`src/rtl/uc_arbiter_rr.sv`:
```
// Round-robin unit-clause arbiter: memory preload, N engine channels,
// per-variable polarity table, literal FIFO. Define UCARB_STATS_EN for counters.
module uc_arbiter_rr #(
    parameter int NUM_ENGINE = 4,
    parameter int LIT_W      = 8,
    parameter int NUM_VARS   = 64,
    parameter int Q_DEPTH    = 16
) (
    input  logic                        clk,
    input  logic                        rst_n,
    input  logic                        clear,
    input  logic                        mem_valid,
    input  logic [LIT_W-1:0]            mem_lit,
    input  logic                        mem_done,
    output logic                        mem_ready,
    input  logic [NUM_ENGINE-1:0]       eng_valid,
    input  logic [NUM_ENGINE*LIT_W-1:0] eng_lit,
    output logic [NUM_ENGINE-1:0]       eng_ready,
    input  logic                        down_full,
    output logic                        out_valid,
    output logic [LIT_W-1:0]            out_lit,
    output logic [$clog2(Q_DEPTH):0]    q_count,
    output logic                        conflict,
    output logic [LIT_W-1:0]            conflict_lit,
    output logic [15:0]                 stat_pushed,
    output logic [15:0]                 stat_dropped
);

    localparam int PW = (NUM_ENGINE > 1) ? $clog2(NUM_ENGINE) : 1;
    localparam int AW = $clog2(Q_DEPTH);
    localparam int CW = AW + 1;
    localparam int VW = $clog2(NUM_VARS);

    typedef enum logic [1:0] {
        S_IDLE = 2'd0,
        S_RUN  = 2'd1,
        S_CONF = 2'd2
    } state_e;

    state_e state_q, state_d;

    logic [LIT_W-1:0]    fifo_q [Q_DEPTH];
    logic [AW-1:0]       wr_ptr_q, wr_ptr_d;
    logic [AW-1:0]       rd_ptr_q, rd_ptr_d;
    logic [CW-1:0]       count_q, count_d;
    logic [NUM_VARS-1:0] pos_q, pos_d;
    logic [NUM_VARS-1:0] neg_q, neg_d;
    logic [PW-1:0]       rr_q, rr_d;
    logic                conflict_q, conflict_d;
    logic [LIT_W-1:0]    conf_lit_q, conf_lit_d;

    logic             fifo_full;
    logic             fifo_empty;
    logic             mem_acc;
    logic             arb_en;
    logic [PW-1:0]    cand [NUM_ENGINE];
    logic             gnt_any;
    logic [PW-1:0]    gnt_idx;
    logic [LIT_W-1:0] sel_lit;
    logic             in_vld;
    logic [LIT_W-1:0] in_lit;
    logic             in_neg;
    logic [LIT_W-1:0] mag;
    logic             in_range;
    logic [VW-1:0]    vidx;
    logic             hit_same;
    logic             hit_opp;
    logic             do_push;
    logic             do_drop;
    logic             do_conf;
    logic             pop;

    assign fifo_full  = (count_q == CW'(Q_DEPTH));
    assign fifo_empty = (count_q == '0);

    assign mem_acc = (state_q == S_IDLE) & mem_valid & ~fifo_full & ~clear;
    assign arb_en  = (state_q == S_RUN) & ~fifo_full & ~clear;

    // Candidate channels in priority order, starting after the last grant.
    always_comb begin
        for (int k = 0; k < NUM_ENGINE; k++) begin
            cand[k] = PW'((int'(rr_q) + k) % NUM_ENGINE);
        end
    end

    always_comb begin
        gnt_any = 1'b0;
        gnt_idx = '0;
        if (arb_en) begin
            for (int k = 0; k < NUM_ENGINE; k++) begin
                if (!gnt_any && eng_valid[cand[k]]) begin
                    gnt_any = 1'b1;
                    gnt_idx = cand[k];
                end
            end
        end
    end

    always_comb begin
        eng_ready = '0;
        sel_lit   = '0;
        for (int j = 0; j < NUM_ENGINE; j++) begin
            if (gnt_any && gnt_idx == PW'(j)) begin
                eng_ready[j] = 1'b1;
                sel_lit      = eng_lit[j*LIT_W +: LIT_W];
            end
        end
    end

    assign mem_ready = mem_acc;

    assign in_vld = mem_acc | gnt_any;
    assign in_lit = mem_acc ? mem_lit : sel_lit;
    assign in_neg = in_lit[LIT_W-1];
    assign mag    = in_neg ? (~in_lit + 1'b1) : in_lit;
    assign vidx   = VW'(mag);

    // The most-negative literal has no positive twin, so it is never a variable.
    always_comb begin
        in_range = 1'b1;
        if (in_lit == {1'b1, {(LIT_W-1){1'b0}}}) begin
            in_range = 1'b0;
        end else if (mag == '0) begin
            in_range = 1'b0;
        end else if (32'(mag) >= NUM_VARS) begin
            in_range = 1'b0;
        end
    end

    assign hit_same = in_neg ? neg_q[vidx] : pos_q[vidx];
    assign hit_opp  = in_neg ? pos_q[vidx] : neg_q[vidx];

    assign do_drop = in_vld & (~in_range | hit_same);
    assign do_conf = in_vld & in_range & ~hit_same & hit_opp;
    assign do_push = in_vld & in_range & ~hit_same & ~hit_opp;

    assign out_valid = ~fifo_empty & ~down_full & (state_q != S_CONF) & ~clear;
    assign pop       = out_valid;

    always_comb begin
        state_d    = state_q;
        wr_ptr_d   = wr_ptr_q;
        rd_ptr_d   = rd_ptr_q;
        count_d    = count_q;
        pos_d      = pos_q;
        neg_d      = neg_q;
        rr_d       = rr_q;
        conflict_d = conflict_q;
        conf_lit_d = conf_lit_q;
        if (clear) begin
            state_d    = S_IDLE;
            wr_ptr_d   = '0;
            rd_ptr_d   = '0;
            count_d    = '0;
            pos_d      = '0;
            neg_d      = '0;
            rr_d       = '0;
            conflict_d = 1'b0;
            conf_lit_d = '0;
        end else begin
            if (do_push) begin
                wr_ptr_d = wr_ptr_q + 1'b1;
                if (in_neg) begin
                    neg_d[vidx] = 1'b1;
                end else begin
                    pos_d[vidx] = 1'b1;
                end
            end
            if (pop) begin
                rd_ptr_d = rd_ptr_q + 1'b1;
            end
            count_d = count_q + CW'(do_push) - CW'(pop);
            if (gnt_any) begin
                rr_d = (gnt_idx == PW'(NUM_ENGINE - 1)) ? '0 : gnt_idx + 1'b1;
            end
            if (do_conf) begin
                conflict_d = 1'b1;
                conf_lit_d = in_lit;
            end
            unique case (state_q)
                S_IDLE: begin
                    if (do_conf) begin
                        state_d = S_CONF;
                    end else if (mem_done) begin
                        state_d = S_RUN;
                    end
                end
                S_RUN: begin
                    if (do_conf) begin
                        state_d = S_CONF;
                    end
                end
                S_CONF: state_d = S_CONF;
                default: state_d = S_IDLE;
            endcase
        end
    end

    always_ff @(posedge clk or negedge rst_n) begin
        if (!rst_n) begin
            state_q    <= S_IDLE;
            wr_ptr_q   <= '0;
            rd_ptr_q   <= '0;
            count_q    <= '0;
            pos_q      <= '0;
            neg_q      <= '0;
            rr_q       <= '0;
            conflict_q <= 1'b0;
            conf_lit_q <= '0;
        end else begin
            state_q    <= state_d;
            wr_ptr_q   <= wr_ptr_d;
            rd_ptr_q   <= rd_ptr_d;
            count_q    <= count_d;
            pos_q      <= pos_d;
            neg_q      <= neg_d;
            rr_q       <= rr_d;
            conflict_q <= conflict_d;
            conf_lit_q <= conf_lit_d;
        end
    end

    always_ff @(posedge clk or negedge rst_n) begin
        if (!rst_n) begin
            for (int i = 0; i < Q_DEPTH; i++) begin
                fifo_q[i] <= '0;
            end
        end else if (do_push) begin
            fifo_q[wr_ptr_q] <= in_lit;
        end
    end

    assign out_lit      = fifo_empty ? '0 : fifo_q[rd_ptr_q];
    assign q_count      = count_q;
    assign conflict     = conflict_q;
    assign conflict_lit = conf_lit_q;

`ifdef UCARB_STATS_EN
    logic [15:0] st_push_q, st_push_d;
    logic [15:0] st_drop_q, st_drop_d;

    always_comb begin
        st_push_d = st_push_q;
        st_drop_d = st_drop_q;
        if (clear) begin
            st_push_d = '0;
            st_drop_d = '0;
        end else begin
            if (do_push && st_push_q != 16'hFFFF) begin
                st_push_d = st_push_q + 16'd1;
            end
            if (do_drop && st_drop_q != 16'hFFFF) begin
                st_drop_d = st_drop_q + 16'd1;
            end
        end
    end

    always_ff @(posedge clk or negedge rst_n) begin
        if (!rst_n) begin
            st_push_q <= '0;
            st_drop_q <= '0;
        end else begin
            st_push_q <= st_push_d;
            st_drop_q <= st_drop_d;
        end
    end

    assign stat_pushed  = st_push_q;
    assign stat_dropped = st_drop_q;
`else
    assign stat_pushed  = '0;
    assign stat_dropped = '0;
`endif

endmodule

```
`config.mk`:
```
export PLATFORM = asap7
export DESIGN_NAME = uc_arbiter_rr
export DESIGN_NICKNAME = d
export VERILOG_FILES = /design/src/rtl/uc_arbiter_rr.sv
export SDC_FILE = /design/constraint.sdc
export NUM_CORES = 1
export LEC_CHECK = 0
export BUFFER_PORTS_ARGS = -buffer_cell BUFx4_ASAP7_75t_R
export CAP_MARGIN = 40
export CELL_PAD_IN_SITES_DETAIL_PLACEMENT = 0
export CELL_PAD_IN_SITES_GLOBAL_PLACEMENT = 1
export CORE_MARGIN = 1.2
export CORE_UTILIZATION = 50
export CORNER = WC
export DETAILED_ROUTE_END_ITERATION = 7
export GPL_TIMING_DRIVEN = 0
export PLACE_DENSITY_LB_ADDON = 0.1
export SLEW_MARGIN = 20
export SYNTH_ARGS = -nofsm -noshare
export SYNTH_HDL_FRONTEND = slang
export SYNTH_SLANG_ARGS = --single-unit
```
`constraint.sdc`:
```
# times in ps, capacitances in fF
create_clock -name clk -period 1470 [get_ports clk]
set_clock_uncertainty 10 [all_clocks]
set_input_delay 73.5 -clock clk [delete_from_list [all_inputs] [get_ports clk]]
set_output_delay 73.5 -clock clk [all_outputs]
set_load 1 [all_outputs]
```
`asap7_excerpts/config.mk`:
```
# From asap7/config.mk (excerpt)
# The design's config.mk overrides what is set with ?=.
export DONT_USE_CELLS          = *x1p*_ASAP7* *xp*_ASAP7*
export DONT_USE_CELLS          += SDF* ICG*
export PLACE_DENSITY ?= 0.60
export MIN_ROUTING_LAYER       ?= M2
export MIN_CLK_ROUTING_LAYER   ?= M4
export MAX_ROUTING_LAYER       ?= M7
```
`asap7_excerpts/tech.lef`:
```
# From asap7/lef/asap7_tech_1x_201209.lef (excerpt)
LAYER M2
  TYPE ROUTING ;
  DIRECTION HORIZONTAL ;
  WIDTH 0.018 ;
  PITCH 0.045 0.036 ;
END M2
LAYER M3
  TYPE ROUTING ;
  DIRECTION VERTICAL ;
  PITCH 0.036 ;
  WIDTH 0.018 ;
END M3
LAYER M4
  TYPE ROUTING ;
  DIRECTION HORIZONTAL ;
  PITCH 0.048 ;
  WIDTH 0.024 ;
END M4
LAYER M5
  TYPE ROUTING ;
  DIRECTION VERTICAL ;
  PITCH 0.048 ;
  WIDTH 0.024 ;
END M5
LAYER M6
  TYPE ROUTING ;
  DIRECTION HORIZONTAL ;
  PITCH 0.064 ;
  WIDTH 0.032 ;
END M6
LAYER M7
  TYPE ROUTING ;
  DIRECTION VERTICAL ;
  PITCH 0.064 ;
  WIDTH 0.032 ;
  TYPE ROUTING ;
  DIRECTION VERTICAL ;
END M7
# From asap7/lef/asap7sc7p5t_28_R_1x_220121a.lef (excerpt)
SITE asap7sc7p5t
  CLASS CORE ;
  SIZE 0.054 BY 0.270 ;
END asap7sc7p5t
```
`asap7_excerpts/setRC.tcl`:
```
# From asap7/setRC.tcl (excerpt)
# Resistance in kohm and capacitance in fF, per um of wire. Final timing uses extracted values instead.
set_layer_rc -layer M2 -resistance 4.62311E-02 -capacitance 1.84542E-01
set_layer_rc -layer M3 -resistance 3.63251E-02 -capacitance 1.53955E-01
set_layer_rc -layer M4 -resistance 2.03083E-02 -capacitance 1.89434E-01
set_layer_rc -layer M5 -resistance 1.93005E-02 -capacitance 1.71593E-01
set_layer_rc -layer M6 -resistance 1.18619E-02 -capacitance 1.76146E-01
set_layer_rc -layer M7 -resistance 1.25311E-02 -capacitance 1.47030E-01
set_wire_rc -signal -resistance 3.23151E-02 -capacitance 1.73323E-01
set_wire_rc -clock -resistance 5.13971E-02 -capacitance 1.44549E-01
```
`asap7_excerpts/cells.lib`:
```
/* An excerpt, not the whole library; the values are those that the flow read. It holds, for a
   selection of cell families, the type with the most instances after synthesis of the first run. It
   also covers part of the worst setup path after layout of the first run. Some of that path's arcs
   have their delay table, in full. Where several tables fit an arc's edges, the slowest sets its
   delay; tables that set no delay on this path are left out. All files have the units and
   conditions of the first. Other cells, attributes and tables are omitted. */
/* asap7/lib/NLDM/asap7sc7p5t_AO_RVT_SS_nldm_211120.lib.gz */
library (asap7sc7p5t_AO_RVT_SS_nldm_211120) {
  delay_model : table_lookup;
  capacitive_load_unit (1,ff);
  leakage_power_unit : "1pW";
  time_unit : "1ps";
  voltage_unit : "1V";
  input_threshold_pct_fall : 50;
  input_threshold_pct_rise : 50;
  nom_temperature : 100;
  nom_voltage : 0.63;
  output_threshold_pct_fall : 50;
  output_threshold_pct_rise : 50;
  slew_lower_threshold_pct_fall : 10;
  slew_lower_threshold_pct_rise : 10;
  slew_upper_threshold_pct_fall : 90;
  slew_upper_threshold_pct_rise : 90;
  operating_conditions (PVT_0P63V_100C) {
    process : 1;
    temperature : 100;
    voltage : 0.63;
  }
  lu_table_template (delay_template_7x7_x1) {
    variable_1 : input_net_transition;
    variable_2 : total_output_net_capacitance;
  }
  cell (AO32x1_ASAP7_75t_R) {
    area : 0.11664;
    pin (Y) {
      direction : output;
      function : "(A1 * A2 * A3) + (B1 * B2)";
      max_capacitance : 46.08;
      timing () {
        related_pin : "B1";
        timing_sense : positive_unate;
        timing_type : combinational;
        when : "(A1 * A2 * !A3 * B2)";
        cell_fall (delay_template_7x7_x1) {
          index_1 ("5, 10, 20, 40, 80, 160, 320");
          index_2 ("0.72, 1.44, 2.88, 5.76, 11.52, 23.04, 46.08");
          values ( \
            "42.4077, 47.6531, 56.3543, 71.5265, 100.015, 156, 267.51", \
            "43.5939, 48.8593, 57.5465, 72.7447, 101.227, 157.206, 268.717", \
            "46.2675, 51.5442, 60.2453, 75.4225, 103.915, 159.905, 271.419", \
            "52.4547, 57.7129, 66.4182, 81.6051, 110.09, 166.094, 277.609", \
            "63.6341, 69.0472, 77.8756, 93.0888, 121.569, 177.592, 289.085", \
            "79.5683, 85.2934, 94.5425, 110.24, 139.163, 195.131, 306.596", \
            "100.477, 106.765, 116.512, 132.692, 161.716, 218.307, 329.899" \
          );
        }
      }
    }
    pin (A1) {
      direction : input;
      capacitance : 0.466978;
      rise_capacitance : 0.464106;
      fall_capacitance : 0.466978;
    }
    pin (A2) {
      direction : input;
      capacitance : 0.382854;
      rise_capacitance : 0.382854;
      fall_capacitance : 0.380172;
    }
    pin (A3) {
      direction : input;
      capacitance : 0.431154;
      rise_capacitance : 0.431154;
      fall_capacitance : 0.427334;
    }
    pin (B1) {
      direction : input;
      capacitance : 0.415392;
      rise_capacitance : 0.415392;
      fall_capacitance : 0.415157;
    }
    pin (B2) {
      direction : input;
      capacitance : 0.373094;
      rise_capacitance : 0.373094;
      fall_capacitance : 0.368904;
    }
  }
  cell (AOI21x1_ASAP7_75t_R) {
    area : 0.11664;
    leakage_power () {
      value : 1808.77;
    }
    pin (Y) {
      direction : output;
      function : "(!A1 * !B) + (!A2 * !B)";
      max_capacitance : 23.04;
    }
    pin (A1) {
      direction : input;
      capacitance : 1.02945;
      rise_capacitance : 1.02081;
      fall_capacitance : 1.02945;
    }
    pin (A2) {
      direction : input;
      capacitance : 0.885352;
      rise_capacitance : 0.885352;
      fall_capacitance : 0.883103;
    }
    pin (B) {
      direction : input;
      capacitance : 1.06635;
      rise_capacitance : 1.06635;
      fall_capacitance : 1.06424;
    }
  }
}
/* asap7/lib/NLDM/asap7sc7p5t_INVBUF_RVT_SS_nldm_220122.lib.gz */
library (asap7sc7p5t_INVBUF_RVT_SS_nldm_211120) {
  lu_table_template (delay_template_7x7_x1) {
    variable_1 : input_net_transition;
    variable_2 : total_output_net_capacitance;
  }
  cell (BUFx2_ASAP7_75t_R) {
    area : 0.0729;
    leakage_power () {
      value : 1885.9;
    }
    pin (Y) {
      direction : output;
      function : "A";
      max_capacitance : 92.16;
    }
    pin (A) {
      direction : input;
      capacitance : 0.5065;
      rise_capacitance : 0.5065;
      fall_capacitance : 0.506375;
    }
  }
  cell (BUFx4f_ASAP7_75t_R) {
    area : 0.11664;
    pin (Y) {
      direction : output;
      function : "A";
      max_capacitance : 184.32;
      timing () {
        related_pin : "A";
        timing_sense : positive_unate;
        timing_type : combinational;
        cell_rise (delay_template_7x7_x1) {
          index_1 ("5, 10, 20, 40, 80, 160, 320");
          index_2 ("2.88, 5.76, 11.52, 23.04, 46.08, 92.16, 184.32");
          values ( \
            "23.232, 28.4829, 38.1523, 56.8489, 93.9605, 167.982, 315.977", \
            "24.9774, 30.2299, 39.8975, 58.6257, 95.7434, 169.793, 317.769", \
            "28.7591, 34.0013, 43.5841, 62.3185, 99.4635, 173.523, 321.518", \
            "35.4443, 40.6857, 50.2583, 69.0199, 106.166, 180.227, 328.227", \
            "44.9828, 50.3963, 60.1132, 78.9645, 116.058, 190.084, 338.048", \
            "58.4166, 64.1339, 74.0234, 92.7523, 129.96, 203.861, 351.877", \
            "76.5729, 82.9155, 93.1392, 111.833, 148.79, 222.927, 371.324" \
          );
        }
      }
    }
    pin (A) {
      direction : input;
      capacitance : 0.948612;
      rise_capacitance : 0.948612;
      fall_capacitance : 0.947817;
    }
  }
}
/* asap7/lib/NLDM/asap7sc7p5t_SEQ_RVT_SS_nldm_220123.lib */
library (asap7sc7p5t_SEQ_RVT_SS_nldm_220123) {
  cell (DFFASRHQNx1_ASAP7_75t_R) {
    area : 0.37908;
    leakage_power () {
      value : 4004.39;
    }
    pin (QN) {
      direction : output;
      function : "IQN";
      max_capacitance : 46.08;
    }
    pin (CLK) {
      direction : input;
      capacitance : 0.433982;
      rise_capacitance : 0.433982;
      fall_capacitance : 0.433396;
    }
    pin (D) {
      direction : input;
      capacitance : 0.527811;
      rise_capacitance : 0.527811;
      fall_capacitance : 0.521693;
    }
    pin (RESETN) {
      direction : input;
      capacitance : 0.704025;
      rise_capacitance : 0.704025;
      fall_capacitance : 0.701066;
    }
    pin (SETN) {
      direction : input;
      capacitance : 1.02641;
      rise_capacitance : 1.02641;
      fall_capacitance : 1.0259;
    }
    ff (IQN,IQNN) {
      clear : "!SETN";
      clocked_on : "CLK";
      next_state : "!D";
      preset : "!RESETN";
    }
  }
}
/* asap7/lib/NLDM/asap7sc7p5t_SIMPLE_RVT_SS_nldm_211120.lib.gz */
library (asap7sc7p5t_SIMPLE_RVT_SS_nldm_211120) {
  lu_table_template (delay_template_7x7_x1) {
    variable_1 : input_net_transition;
    variable_2 : total_output_net_capacitance;
  }
  cell (AND2x2_ASAP7_75t_R) {
    area : 0.08748;
    pin (Y) {
      direction : output;
      function : "(A * B)";
      max_capacitance : 92.16;
      timing () {
        related_pin : "B";
        timing_sense : positive_unate;
        timing_type : combinational;
        cell_rise (delay_template_7x7_x1) {
          index_1 ("5, 10, 20, 40, 80, 160, 320");
          index_2 ("1.44, 2.88, 5.76, 11.52, 23.04, 46.08, 92.16");
          values ( \
            "27.9971, 33.6814, 43.6938, 62.556, 99.6417, 173.513, 321.044", \
            "29.6422, 35.3243, 45.3045, 64.2141, 101.282, 175.126, 322.664", \
            "32.8624, 38.5289, 48.544, 67.4141, 104.511, 178.392, 325.949", \
            "39.1545, 44.7979, 54.791, 73.6516, 110.788, 184.788, 332.309", \
            "48.3686, 54.1786, 64.3634, 83.3068, 120.4, 194.307, 341.884", \
            "61.0362, 67.081, 77.093, 96.362, 133.583, 207.427, 354.98", \
            "77.367, 84.0879, 94.6544, 113.627, 150.68, 225.064, 372.528" \
          );
        }
      }
    }
    pin (A) {
      direction : input;
      capacitance : 0.447496;
      rise_capacitance : 0.447496;
      fall_capacitance : 0.437154;
    }
    pin (B) {
      direction : input;
      capacitance : 0.490388;
      rise_capacitance : 0.489888;
      fall_capacitance : 0.490388;
    }
  }
  cell (OR3x1_ASAP7_75t_R) {
    area : 0.08748;
    leakage_power () {
      value : 1201.74;
    }
    pin (Y) {
      direction : output;
      function : "(A) + (B) + (C)";
      max_capacitance : 46.08;
    }
    pin (A) {
      direction : input;
      capacitance : 0.549179;
      rise_capacitance : 0.549179;
      fall_capacitance : 0.548439;
    }
    pin (B) {
      direction : input;
      capacitance : 0.510903;
      rise_capacitance : 0.504309;
      fall_capacitance : 0.510903;
    }
    pin (C) {
      direction : input;
      capacitance : 0.511424;
      rise_capacitance : 0.50249;
      fall_capacitance : 0.511424;
    }
  }
}
```
* Word level (Yosys, flattened, before mapping)
Index checks and enable logic that the tools add are counted.
** Storage, ports and cells
- Register bits after elaboration :: 282
- Output and inout port bits :: 60
** Cells by class
- Add/subtract/negate cells :: 9
- $lt $le $gt $ge :: 10
- Equality and inequality tests :: 11
- Mux-type cells :: 72
- Bitwise operators :: 24
- Reductions and logical operators :: 24
** Operators with widths (count)
- $mux W64 :: 6
- $bwmux W128 :: 1
- $or A64 B64 Y64 :: 2
- $mux W8 :: 12
- $bmux W8 S4 :: 1
- $demux W8 S4 :: 1
- $mux W1 :: 26
- $mux W2 :: 12
- $mux W4 :: 4
- $and A1 B1 Y1 :: 12
- $bmux W1 S6 :: 2
- $lt A2 B3 Y1 const B :: 4
- $ge A5 B5 Y1 const B :: 2
- $not A4 Y5 :: 2
- $reduce_bool A2 Y1 :: 5
- $logic_and A1 B1 Y1 :: 9
- $add A4 B1 Y4 const B :: 2
- $add A8 B1 Y8 const B :: 1
- $bmux W1 S2 :: 4
- $eq A8 B8 Y1 const B :: 1
- $ge A8 B7 Y1 const B :: 1
- $logic_not A8 Y1 :: 1
- $not A8 Y8 :: 1
- $lt A6 B7 Y1 const B :: 1
- other kinds (21) :: 37

* Longest topological paths before layout
Gate-level depths: netlist of the first run.
- Word-level depth :: 37
- Mapped depth :: 27
- Depth with buffers taken out :: 20

* Least setup slack after synthesis of the first run
No wires, ideal clock.
- Kind :: register to register
- Start :: register rr_q[0]
- End :: register count_q[2] (netlist: q_count[2])
- Setup time :: 33.9 ps
- Arrival time :: 1182.6 ps
- Path slack :: 243.5 ps
- Stages on the path, launching flop included :: 25
- Buffers on the path :: 5
- Clock period less this slack :: 1226.5 ps
- Cell sequence :: DFFASRHQNx1 -> AND3x1 -> OR3x1 -> OR3x1 -> OR3x1 -> BUFx3 -> AO31x2 -> AOI22x1 -> XNOR2x2 -> BUFx3 -> AND3x1 -> OR4x1 -> AO32x1 -> AO221x1 -> AOI21x1 -> OR3x1 -> BUFx3 -> BUFx4f -> BUFx6f -> AND2x2 -> OAI21x1 -> FAx1 -> XNOR2x2 -> XNOR2x2 -> AND2x2
** On the way
- Longest elaborated chain between the ends :: 36
- Elaborated cells on any way between the ends :: 67
- Classes of those cells :: add/sub (6); order compare (1); eq/ne (4); mux (37); bitwise (7); reduce/logical (12)
** Ends and longest elaborated chain
- start: declaration :: line 48 : logic [PW-1:0] rr_q, rr_d;
- start signal: assignment :: line 217 : rr_q <= rr_d;
- $bmux W1 S2 :: line 91 : if (!gnt_any && eng_valid[cand[k]]) begin
- $mux W1 (not written as such) :: line 91
- $mux W1 :: line 91
- $mux W1 :: line 89 : if (arb_en) begin
- $logic_not A1 Y1 :: line 91
- $logic_and A1 B1 Y1 :: line 91
- $mux W1 :: line 91
- $mux W1 :: line 89
- [20 not listed]
- $mux W1 :: line 123 : end else if (mag == '0) begin
- $mux W1 :: line 121 : if (in_lit == {1'b1, {(LIT_W-1){1'b0}}}) begin
- $and A1 B1 Y1 (2 in a row) :: line 135 : assign do_push = in_vld & in_range & ~hit_same & ~hit_opp;
- $and A1 B1 Y1 * :: line 135
- $add A5 B1 Y5 * :: line 172 : count_d = count_q + CW'(do_push) - CW'(pop);
- $sub A5 B1 Y5 * :: line 172
- $mux W5 * :: line 150 : if (clear) begin
- named net count_d[2] :: line 45 : logic [CW-1:0] count_q, count_d;
- end signal: assignment :: line 214 : count_q <= count_d;
- end: declaration :: line 45
Mark *: on every way through the listed nets, which the timed path passes. The rest lies on a longest branch. The select of a mux whose other input is x is not followed.
A chain may end at the register's enable or synchronous reset.

* Worst setup path after layout of the first run
- Start :: register rr_q[1]
- End :: register count_q[2] (netlist: q_count[2])
Same word-level chain as after synthesis.

* Cells and area after synthesis of the first run, for the excerpt's cell types
** Instances and area
- DFFASRHQNx1 :: count 282, total area 106.901 um2
- AOI21x1 :: count 213, total area 24.844 um2
- OR3x1 :: count 176, total area 15.396 um2
- BUFx2 :: count 134, total area 9.769 um2
- AND2x2 :: count 84, total area 7.348 um2
- AO32x1 :: count 8, total area 0.933 um2
- BUFx4f :: count 3, total area 0.350 um2
- types not in the excerpt (37) :: count 803, total area 77.755 um2
- total :: count 1703, total area 243.296 um2

* Slew, load and delay along the final worst setup path of the first run
Extracted parasitics: loads include the wires, and delays are computed at the effective capacitance, not at the whole load.
** Start of the path
- Kind :: register to register
- Launch clock arrival :: 127.7 ps
** Arcs
- DFFASRHQNx1 :: pins CLK -> QN, edges rise -> fall, wire delay to the input 0.0 ps, slew at the input 21.6 ps, fanout 6, output load 3.43 fF, arc delay 113.7 ps, arrival at the output 241.4 ps
- AND2x2 :: pins A -> Y, edges fall -> fall, wire delay to the input 0.3 ps, slew at the input 66.4 ps, fanout 1, output load 0.59 fF, arc delay 47.4 ps, arrival at the output 289.2 ps
- AO21x1 :: pins B -> Y, edges fall -> fall, wire delay to the input 0.0 ps, slew at the input 13.2 ps, fanout 2, output load 1.29 fF, arc delay 37.0 ps, arrival at the output 326.1 ps
- AOI221x1 :: pins A2 -> Y, edges fall -> rise, wire delay to the input 0.0 ps, slew at the input 21.1 ps, fanout 9, output load 6.00 fF, arc delay 74.7 ps, arrival at the output 400.9 ps
- AND3x1 :: pins B -> Y, edges rise -> rise, wire delay to the input 1.3 ps, slew at the input 146.1 ps, fanout 1, output load 0.62 fF, arc delay 58.3 ps, arrival at the output 460.4 ps
- BUFx3 :: pins A -> Y, edges rise -> rise, wire delay to the input 0.0 ps, slew at the input 21.8 ps, fanout 7, output load 7.16 fF, arc delay 40.6 ps, arrival at the output 501.0 ps
- AOI22x1 :: pins A2 -> Y, edges rise -> fall, wire delay to the input 1.4 ps, slew at the input 41.9 ps, fanout 10, output load 8.96 fF, arc delay 59.2 ps, arrival at the output 561.6 ps
- AOI22x1 :: pins A1 -> Y, edges fall -> rise, wire delay to the input 2.1 ps, slew at the input 100.5 ps, fanout 8, output load 9.35 fF, arc delay 101.5 ps, arrival at the output 665.2 ps
- XNOR2x2 :: pins B -> Y, edges rise -> fall, wire delay to the input 1.7 ps, slew at the input 160.8 ps, fanout 4, output load 4.35 fF, arc delay 90.4 ps, arrival at the output 757.3 ps
- BUFx3 :: pins A -> Y, edges fall -> fall, wire delay to the input 1.6 ps, slew at the input 37.7 ps, fanout 10, output load 8.86 fF, arc delay 49.9 ps, arrival at the output 808.8 ps
- AND3x1 :: pins C -> Y, edges fall -> fall, wire delay to the input 1.3 ps, slew at the input 39.2 ps, fanout 1, output load 0.56 fF, arc delay 32.9 ps, arrival at the output 843.0 ps
- OR4x1 :: pins C -> Y, edges fall -> fall, wire delay to the input 0.0 ps, slew at the input 12.1 ps, fanout 1, output load 1.21 fF, arc delay 61.5 ps, arrival at the output 904.5 ps
- AO32x1 :: pins B1 -> Y, edges fall -> fall, wire delay to the input 0.2 ps, slew at the input 27.7 ps, fanout 1, output load 0.81 fF, arc delay 49.3 ps, arrival at the output 954.0 ps
- AO221x1 :: pins B1 -> Y, edges fall -> fall, wire delay to the input 0.1 ps, slew at the input 19.7 ps, fanout 2, output load 2.68 fF, arc delay 57.6 ps, arrival at the output 1011.7 ps
- AOI21x1 :: pins B -> Y, edges fall -> rise, wire delay to the input 0.7 ps, slew at the input 39.5 ps, fanout 2, output load 2.82 fF, arc delay 39.0 ps, arrival at the output 1051.4 ps
- OR3x1 :: pins C -> Y, edges rise -> rise, wire delay to the input 0.7 ps, slew at the input 54.3 ps, fanout 1, output load 0.67 fF, arc delay 34.6 ps, arrival at the output 1086.7 ps
- BUFx3 :: pins A -> Y, edges rise -> rise, wire delay to the input 0.1 ps, slew at the input 16.2 ps, fanout 10, output load 7.66 fF, arc delay 39.7 ps, arrival at the output 1126.5 ps
- BUFx4f :: pins A -> Y, edges rise -> rise, wire delay to the input 1.3 ps, slew at the input 44.2 ps, fanout 10, output load 11.40 fF, arc delay 49.7 ps, arrival at the output 1177.5 ps
- BUFx6f :: pins A -> Y, edges rise -> rise, wire delay to the input 2.6 ps, slew at the input 49.9 ps, fanout 10, output load 9.96 fF, arc delay 43.0 ps, arrival at the output 1223.1 ps
- AND2x2 :: pins B -> Y, edges rise -> rise, wire delay to the input 1.8 ps, slew at the input 32.4 ps, fanout 2, output load 3.16 fF, arc delay 43.3 ps, arrival at the output 1268.1 ps
- OAI21x1 :: pins A1 -> Y, edges rise -> fall, wire delay to the input 0.2 ps, slew at the input 31.4 ps, fanout 1, output load 1.55 fF, arc delay 20.8 ps, arrival at the output 1289.1 ps
- FAx1 :: pins CI -> CON, edges fall -> rise, wire delay to the input 0.1 ps, slew at the input 33.1 ps, fanout 4, output load 2.91 fF, arc delay 64.6 ps, arrival at the output 1353.9 ps
- XNOR2x2 :: pins A -> Y, edges rise -> fall, wire delay to the input 0.2 ps, slew at the input 115.4 ps, fanout 1, output load 0.84 fF, arc delay 74.3 ps, arrival at the output 1428.4 ps
- XNOR2x2 :: pins B -> Y, edges fall -> rise, wire delay to the input 0.1 ps, slew at the input 17.0 ps, fanout 1, output load 1.02 fF, arc delay 44.3 ps, arrival at the output 1472.8 ps
- AND2x2 :: pins B -> Y, edges rise -> rise, wire delay to the input 0.1 ps, slew at the input 18.3 ps, fanout 1, output load 0.79 fF, arc delay 29.8 ps, arrival at the output 1502.7 ps
** At the end point
- Arrival time :: 1502.8 ps
- Data required time :: 1555.2 ps
- Path slack :: 52.4 ps

==> metrics.md, run 1 <==
| Metric | Value |
|---|---|
| Status | `completed` |
| Avg Cell Area, Syn | `0.1429 sq um` |
| Core ar. | `480.7 sq um` |
| DRC Markers | `0` |
| Adder-Cell Fraction of Synth Area | `0.0008390` |
| Compound-Gate Fraction of Synth Area | `0.2700` |
| Layout Nets | `2170` |
| Reg-to-reg endpoint | `q_count[2]` |
| VDD IR max | `2.132 mV` |
| Max-cap viol count | `0` |
| CP cell instances | `AND2x2, AO21x1, AOI221x1, AND3x1, BUFx3, AOI22x1, AOI22x1, XNOR2x2, BUFx3, AND3x1, OR4x1, AO32x1, AO221x1, AOI21x1, OR3x1, BUFx3, BUFx4f, BUFx6f, AND2x2, OAI21x1, FAx1, XNOR2x2, XNOR2x2, AND2x2` |
| CTS H-tree lvls | `1` |
| Sw Pwr | `0.3107 mW` |
| Largest net degree at the start of global routing | `74` |
| Internal power | `0.3892 mW` |
| Worst slew margin | `0.3003` |
| Clock Root Buffer | `BUFx8` |
| Vias in the first global route | `16540` |
| Chip height | `24.46 um` |
| Crit path arrival time | `1503 ps` |
| WL per Instance | `3.003 um` |
| Die ar. | `598.2 sq um` |
| Fmax | `705.4 MHz` |
| Seq/Total Area, Yosys | `0.4394` |
| Fin crit share | `0.9643` |
| Diodes inserted | `0` |
| Worst path required time | `1555 ps` |
| Critical Path Start Type | `flip-flop` |
| CTS max path bufs | `3` |
| Unrepaired setup endpoints after global routing | `no` |
| Simple-Gate Fraction of Synth Area | `0.2090` |
| Pwr Density | `2519 nW/um^2` |
| R2r setup slk | `52 ps` |
| Flop pwr share | `0.240` |
| DRT iter0 DRCs | `408` |
| Hold Slack | `7.285 ps` |
| Final Critical Period | `1418 ps` |
| FF-to-FF Start | `rr_q[1]` |
| Num CTS Buffers | `18` |
| Main combinational cell family by area after synthesis | `compound AO/OA/AOI/OAI gates` |
| Least-Margin Pin Slew | `223.9 ps` |
| Worst path max stage delay | `114 ps` |
| Max-slew violations | `0` |
| Die width | `24.46 um` |
| Mapped Area | `243.3 sq um` |
| Vias per cell | `8.365` |
| Cells after Synth | `1703` |
| Vias | `19160` |
| Clock transition at path regs | `24 ps` |
| Num ports | `110` |
| Critical Path Fanout Max | `10` |
| Site row count | `81` |
| Final setup vio count | `0` |
| Pre-CTS setup slack | `78.26 ps` |
| First-pass GRT wire length | `10040 um` |
| Grt total ovfl | `0` |
| R2r worst-path depth | `24` |
| Final hold vios | `0` |
| Leakage | `3074 nW` |
| Critical-path top delay cell | `DFFASRHQNx1` |
| Post-route antenna net violation count | `0` |
| CP Capture Type | `flip-flop` |
| GP Congestion | `0.5997` |
| Tightest Hold Check Type | `in2async` |
| Gate power share | `0.560` |
| GRT Total Usage | `0.1362` |
| Yosys Warn Count | `1` |
| Post-synthesis xor/xnor area fraction | `0.008629` |
| Setup_tns | `0 ps` |
| Share of cells above drive strength 1 | `0.2785` |
| WS Path Type | `reg2reg` |
| IO Port Bufs | `76` |
| Part of the power in the clock network | `0.199` |
| Synth unique cells | `44` |
| CTS tree | `done` |
| Switching share of power | `0.4420` |
| Power consumption | `0.7029 mW` |
| Starting Density | `0.5062` |
| # hold bufs at CTS | `4` |
| Filler Cells Inserted | `2614` |
| Post-CTS Setup Bufs | `0` |
| Initial DRT Pass Iterations | `4` |
| Flops & latches, synth | `282` |
| Setup WS post-layout | `52.41 ps` |
| DP HPWL | `5027 um` |
| Skew-Pair Late Insertion Delay | `132 ps` |
| Syn-to-layout area delta | `14.68%` |
| Clock sink count | `282` |
| Final WL | `6881 um` |
==> layer usage <==
metal / track usage / wire length (um) / vias to the layer above
M1: - / - / 6534
M2: 0.3052 / 2335 / 11050
M3: 0.3034 / 3657 / 1410
M4: 0.02306 / 643 / 172
M5: 0.02973 / 244 / 2
M6: 0 / 0 / 0
M7: 0 / 0 / -
==> flip-flops by register name (all words and copies together), names as in the netlist <==
signal,cells
rr_q,2
conflict,1
pos_q,64
conflict_lit,8
q_count,5
state_q,2
neg_q,64
rd_ptr_q,4
wr_ptr_q,4
fifo_q,128
==> layout by cell type (no fill, tap or decap), drive strengths merged, types with 2 or more instances in the layout <==
master       n
XOR2         2
AO32         8
AOI21      213
BUF        280
AOI211       4
AO211        2
AND4        30
OA222        4
OA21        94
AO21        90
OAI21       36
DFFASRHQN  282
OAI22       11
TIEHI      282
OR2         22
AOI221       4
AND3       131
AO22         6
OR5          6
OR4         21
OR3        177
AOI22        7
AO221       10
NOR3         3
OA211       61
NOR2        16
OA31         4
TIELO       32
NAND2       72
AND2        84
OA22        17
INV        103
XNOR2       11
==> worst max path at each step <==
| stage | endpoint | startpoint | slack (ps) |
|---|---|---|---|
| 6_report | q_count[2] | rr_q[1] | 52 |
| 2_1_floorplan | q_count[2] | rr_q[0] | 243 |
| 3_5_place_dp | q_count[3] | rr_q[1] | 78 |
| 5_1_grt | q_count[4] | rr_q[1] | 12 |
| 3_3_place_gp | q_count[2] | rr_q[1] | 88 |
| 4_1_cts | q_count[2] | rr_q[1] | 73 |
==> synthesized netlist by cell type, drive strengths merged <==
library cell | instances | area, sq um
OR3 | 177 | 15.50
AND3 | 131 | 11.46
AO22 | 6 | 0.7873
NOR3 | 3 | 0.4811
FA | 1 | 0.2041
OA222 | 4 | 0.6998
AOI211 | 4 | 0.6998
OA31 | 4 | 0.8748
AND5 | 1 | 0.1166
OR2 | 22 | 1.925
OR5 | 6 | 0.6998
TIEHI | 1 | 0.04374
OAI22 | 11 | 1.604
NOR2 | 16 | 1.458
BUF | 169 | 13.03
AOI21 | 213 | 24.84
INV | 101 | 4.432
OA22 | 17 | 2.479
AO31 | 1 | 0.2333
AND2 | 84 | 7.348
AND4 | 30 | 3.062
XNOR2 | 11 | 1.779
OA21 | 94 | 9.594
OAI21 | 36 | 4.199
AOI221 | 4 | 0.8165
OA211 | 61 | 7.115
AO21 | 90 | 7.873
DFFASRHQN | 282 | 106.9
AO221 | 10 | 1.458
OR4 | 21 | 2.143
TIELO | 1 | 0.04374
AO32 | 8 | 0.9331
XOR2 | 2 | 0.3208
NAND2 | 72 | 6.648
AO211 | 2 | 0.4666
AOI22 | 7 | 1.021
==> final cells by class <==
cell class | instances | area, sq um | share of cell area
Timing Repair Buffer | 84 | 10.03 | 0.03595
Clock inverter | 3 | 0.5249 | 0.001881
Tap cell | 162 | 4.724 | 0.01693
Clock buffer | 27 | 6.794 | 0.02435
Multi-Input combinational cell | 1149 | 118.8 | 0.4259
Tie cell | 314 | 13.73 | 0.04922
Buffer | 169 | 13.03 | 0.04672
Sequential cell | 282 | 106.9 | 0.3831
Inverter | 101 | 4.432 | 0.01589
==> per-stage QoR <==
stage / std cells / util / instance area [sq um]
CTS: 2291 / 0.5805 / 279.0
global placement: 2253 / 0.5605 / 269.4
finish: 2291 / 0.5805 / 279.0
floorplan: 2015 / - / 256.9
detailed placement: 2257 / 0.5645 / 271.3
global route: 2291 / 0.5805 / 279.0
==> cells by family (layout without fill, tap and decap cells) <==
family	after synthesis	after routing
compound gates	572	572
xor+xnor	13	13
fa+ha+maj	1	1
buf+inv	270	384
flops	282	282
other cells	2	314
simple gates	563	563
==> power groups by stage <==
stage | Sequential (mW) | Clock (mW) | Combinational [mW]
after floorplan | 0.170 | 0 | 0.295
final | 0.169 | 0.140 | 0.394
after global placement | 0.172 | 0 | 0.384
after CTS | 0.169 | 0.141 | 0.388
after global routing | 0.170 | 0.146 | 0.405
after detailed placement | 0.172 | 0 | 0.387
==> worst max-delay path: cells and delay by family (launching register included) <==
family	cells	cell delay, ps
AO/OA/AOI/OAI	8	439
AND/OR/NAND/NOR	7	308
buffers and inverters	5	223
XOR/XNOR	3	209
flip-flops	1	114
adder cells (fa/ha/maj)	1	65
Note: power is estimated with default switching activity, not from simulation.
==> run 2: changes to the inputs <==
Settings changed: PLACE_DENSITY from default to 0.93, PLACE_DENSITY_LB_ADDON 0.1 to default.
==> metrics.md, run 2 (synthesis results as in run 1) <==
| Metric | Value |
|---|---|
| R2r worst-path depth | `25` |
| Clock sink count | `282` |
| Critical Path Fanout Max | `10` |
| Critical Path Start Type | `flip-flop` |
| GP Congestion | `0.6206` |
| Share of cells above drive strength 1 | `0.2779` |
| Fmax | `704.7 MHz` |
| CTS resizes | `0` |
| Worst slew margin | `0.3047` |
| DP HPWL | `4836 um` |
| Max-slew violations | `0` |
| Status | `completed` |
| Pwr Density | `2491 nW/um^2` |
| Crit path arrival time | `1500 ps` |
| Hold EP | `conflict_lit[6]` |
| Die ar. | `598.2 sq um` |
| Num ports | `110` |
| Min-delay src | `clear` |
| Buf/Inv on CP | `6` |
| WS Path Type | `reg2reg` |
| Largest net degree at the start of global routing | `82` |
| Core ar. | `480.7 sq um` |
| Post-route antenna net violation count | `0` |
| Most frequent cells in the layout | `DFFASRHQNx1 (282), TIEHIx1 (282), AOI21x1 (213)` |
| WL per Instance | `2.873 um` |
| Final WL | `6576 um` |
| Vias in the first global route | `16730` |
| Clock Root Buffer | `BUFx8` |
| Most flops, register | `fifo_q` |
| Max-cap viol count | `0` |
| R2r setup slk | `51 ps` |
| Setup_tns | `0 ps` |
| Leakage | `3062 nW` |
| VDD IR max | `2.032 mV` |
| Crit-path leading delay family | `compound AO/OA/AOI/OAI gates` |
| CTS tree | `done` |
| Diodes inserted | `0` |
| Vias | `19150` |
| DRC Markers | `0` |
| DRT iter0 DRCs | `453` |
| First-pass GRT wire length | `9743 um` |
| GRT Total Usage | `0.1300` |
| Vias per cell | `8.366` |
| Grt total ovfl | `0` |
| Hold Slack | `15.75 ps` |
| Chip height | `24.46 um` |
| Final hold vios | `0` |
| Worst Hold Depth | `4` |
| Worst path max stage delay | `115 ps` |
| Clock transition at path regs | `23 ps` |
| CTS max path bufs | `3` |
| Layout Nets | `2168` |
| Initial DRT Pass Iterations | `4` |
| Syn-to-layout area delta | `14.36%` |
| Starting Density | `0.5062` |
| Largest registers | `fifo_q: 128 flops, neg_q: 64 flops, pos_q: 64 flops` |
| CP dominant cell by count | `BUFx3` |
| Skew-Pair Late Insertion Delay | `127 ps` |
| Tightest Hold Check Type | `in2reg` |
| CTS H-tree lvls | `1` |
| Reg-to-reg endpoint | `q_count[3]` |
| CP Capture Type | `flip-flop` |
| Final setup vio count | `0` |
| Max reg flops | `128` |
| Least-Margin Pin Slew | `222.5 ps` |
| Num CTS Buffers | `17` |
| IO Port Bufs | `76` |
| Die width | `24.46 um` |
| Unrepaired setup endpoints after global routing | `no` |
| Worst path required time | `1551 ps` |
| Pre-CTS setup slack | `79.84 ps` |
| Fin crit share | `0.9653` |
| Final Critical Period | `1419 ps` |
| Site row count | `81` |
| Setup WS post-layout | `51.02 ps` |
| Critical-path top delay cell | `DFFASRHQNx1` |
| FF-to-FF Start | `rr_q[1]` |
| Post-CTS Setup Bufs | `0` |
==> run 2: worst max-delay path by stage <==
stage / from / endpoint / cells after the start
final: rr_q[1] / q_count[3] / 25
after detailed placement: rr_q[1] / q_count[4] / 25
after CTS: rr_q[1] / q_count[4] / 25
after floorplan: rr_q[0] / q_count[2] / 24
after global routing: rr_q[1] / q_count[4] / 25
after global placement: rr_q[1] / q_count[2] / 24
==> run 2: repair_timing <==
action | in CTS | in global routing
endpoints found under the hold margin | 81 | 0
hold buffers | 3 | 0
setup endpoints to repair | 0 | 0
==> run 2: area by class of cell <==
cell class	instances	area, sq um
Buffer	169	13.03
Clock buffer	25	6.269
Clock inverter	4	0.4228
Fill cell	2455	202.4
Inverter	101	4.432
Multi-Input combinational cell	1149	118.8
Sequential cell	282	106.9
Tap cell	162	4.724
Tie cell	314	13.73
Timing Repair Buffer	83	9.885
==> run 2: worst min-delay path, delay by kind of cell <==
family / cells / cell delay [ps]
buffers and inverters: 2 / 52
AO/OA/AOI/OAI: 2 / 47
==> run 2: per-layer routing <==
metal	part of all wire	up-vias	wire length (um)	global-route usage
M2	0.31	10730	2012	0.2898
M3	0.53	1718	3492	0.2885
M4	0.13	169	884	0.02930
M5	0.028	2	185	0.02344
M6	0	0	0	0
M1	-	6531	-	-
M7	0	-	0	0
==> run 2: through the flow <==
step | instance area (sq um) | utilization | instances | total power [mW]
3_5_place_dp | 271.3 | 0.5645 | 2257 | 0.5544
2_1_floorplan | 256.9 | - | 2015 | 0.4646
5_1_grt | 278.2 | 0.5789 | 2289 | 0.7097
3_3_place_gp | 269.4 | 0.5605 | 2253 | 0.5504
4_1_cts | 278.2 | 0.5789 | 2289 | 0.6854
6_report | 278.2 | 0.5789 | 2289 | 0.6931
==> run 2: report_power, final <==
| part | switching (mW) | internal, mW |
|---|---|---|
| Sequential | 0.0146 | 0.154 |
| Clock | 0.0624 | 0.0705 |
| Combinational | 0.230 | 0.158 |
| Total | 0.307 | 0.383 |
==> run 3: changes to the inputs <==
==> constraint.sdc (replaced) <==
# times in ps, capacitances in fF
create_clock -name clk -period 1470 [get_ports clk]
set_clock_uncertainty 10 [all_clocks]
set_input_delay 147 -clock clk [delete_from_list [all_inputs] [get_ports clk]]
set_output_delay 147 -clock clk [all_outputs]
set_load 1 [all_outputs]
==> metrics.md, run 3 (synthesis results as in run 1) <==
| Metric | Value |
|---|---|
| Max reg flops | `128` |
| Max-cap viol count | `0` |
| WS Path Type | `reg2reg` |
| Worst path max stage delay | `115 ps` |
| M3 usage | `0.2884` |
| CTS tree | `done` |
| FF-to-FF Start | `rr_q[1]` |
| Setup WS post-layout | `54.29 ps` |
| R2r worst-path depth | `25` |
| Syn-to-layout area delta | `14.27%` |
| Internal power | `0.3833 mW` |
| Sw Pwr | `0.3054 mW` |
| Skew-Pair Late Insertion Delay | `127 ps` |
| Setup_tns | `0 ps` |
| Num ports | `110` |
| WL per Instance | `2.873 um` |
| Share of cells above drive strength 1 | `0.2768` |
| CTS resizes | `0` |
| Chip height | `24.46 um` |
| Site row count | `81` |
| Clock sink count | `282` |
| Max-slew violations | `0` |
| Worst slew margin | `0.3181` |
| GP Congestion | `0.6206` |
| Initial DRT Pass Iterations | `4` |
| Final Critical Period | `1416 ps` |
| Pre-CTS setup slack | `16.03 ps` |
| Grt total ovfl | `0` |
| Pwr Density | `2488 nW/um^2` |
| DRT iter0 DRCs | `459` |
| Fin crit share | `0.9631` |
| Vias per cell | `8.375` |
| # hold bufs at CTS | `0` |
| Reg-to-reg endpoint | `q_count[3]` |
| Grt M4 use | `0.02923` |
| Core ar. | `480.7 sq um` |
| Unrepaired setup endpoints after global routing | `no` |
| Starting Density | `0.5062` |
| Gate power share | `0.563` |
| Diodes inserted | `0` |
| IO Port Bufs | `76` |
| DP HPWL | `4836 um` |
| GRT busiest layer | `M2` |
| Final setup vio count | `0` |
| Final hold vios | `0` |
| VDD IR max | `2.033 mV` |
| Most frequent cells in the layout | `DFFASRHQNx1 (282), TIEHIx1 (282), AOI21x1 (213)` |
| Flop pwr share | `0.245` |
| Final WL | `6567 um` |
| CTS H-tree lvls | `1` |
| DRC Markers | `0` |
| Layout Nets | `2165` |
| Power consumption | `0.6918 mW` |
| Least-Margin Pin Slew | `218.2 ps` |
| Critical Path Start Type | `flip-flop` |
| R2r setup slk | `54 ps` |
| Leakage | `3059 nW` |
| CTS max path bufs | `3` |
| Part of the power in the clock network | `0.192` |
| Clock Root Buffer | `BUFx8` |
| Global routing M2 resource utilization | `0.2898` |
| Switching share of power | `0.4415` |
| First-pass GRT wire length | `9739 um` |
| Clock transition at path regs | `23 ps` |
| Vias in the first global route | `16710` |
| Die width | `24.46 um` |
| Most flops, register | `fifo_q` |
| Worst path required time | `1551 ps` |
| Critical Path Fanout Max | `10` |
| Vias | `19150` |
| Post-CTS Setup Bufs | `0` |
| Critical-path top delay cell | `DFFASRHQNx1` |
| Fin util | `0.5784` |
| Largest registers | `fifo_q: 128 flops, neg_q: 64 flops, pos_q: 64 flops` |
| Largest net degree at the start of global routing | `82` |
| Post-route antenna net violation count | `0` |
| Crit path arrival time | `1496 ps` |
| Num CTS Buffers | `17` |
| CP Capture Type | `flip-flop` |
| Die ar. | `598.2 sq um` |
| Fmax | `706.4 MHz` |
| GRT Total Usage | `0.1299` |
| Tightest Hold Check Type | `in2async` |
| Cells after DPL | `2257` |
| Status | `completed` |
| Non-filler cells in the finished layout | `2286` |
| CP dominant cell by count | `BUFx3` |
## run 3: cell types whose count changed in the layout (fill, tap and decap cells not counted), sizes merged
cell  change
BUF       -3
## run 3: through the flow
| stage | hold WS (ps) | cell area, sq um |
|---|---|---|
| 2_1_floorplan | 67.82 | 256.9 |
| 3_3_place_gp | 70.75 | 269.4 |
| 3_5_place_dp | 71.68 | 271.3 |
| 4_1_cts | 28.98 | 278.0 |
| 5_1_grt | 26.24 | 278.0 |
| 6_report | 30.45 | 278.0 |
## run 3: critical path: cells and delay by family, from the launching register on
kind	cells	cell delay, ps
flops	1	115
buf+inv	6	298
fa+ha+maj	1	51
simple gates	7	323
compound gates	10	481
xor+xnor	1	92
## run 3: worst max-delay path by stage
stage	from	to	slack, ps	cells after the start
6_report	rr_q[1]	q_count[3]	54	25
4_1_cts	rr_q[1]	q_count[4]	72	25
3_5_place_dp	eng_valid[0]	q_count[4]	16	26
2_1_floorplan	clear	q_count[2]	208	25
5_1_grt	rr_q[1]	q_count[4]	17	25
3_3_place_gp	eng_valid[0]	q_count[2]	30	25
## run 3: layout make-up
cell class              count  area [sq um]
fillers                  2457         202.6
multi-input cells        1149         118.8
flip-flops and latches    282         106.9
tie cells                 314         13.73
plain buffers             169         13.03
repair buffers             80         9.667
clock buffers              25         6.269
well taps                 162         4.724
inverters                 101         4.432
clock inverters             4        0.4228
## run 3: power by group through the flow
stage / registers [mW] / clock network, mW / logic, mW
after floorplan: 0.170 / 0 / 0.295
after global placement: 0.172 / 0 / 0.378
after detailed placement: 0.172 / 0 / 0.382
after CTS: 0.169 / 0.133 / 0.383
after global routing: 0.171 / 0.138 / 0.401
final: 0.170 / 0.133 / 0.389
## run 3: metal layers
| metal | routed length [um] | up-vias |
|---|---|---|
| M1 | - | 6525 |
| M2 | 1989 | 10700 |
| M3 | 3470 | 1754 |
| M4 | 914 | 166 |
| M5 | 191 | 2 |
| M6 | 0 | 0 |
| M7 | 0 | - |
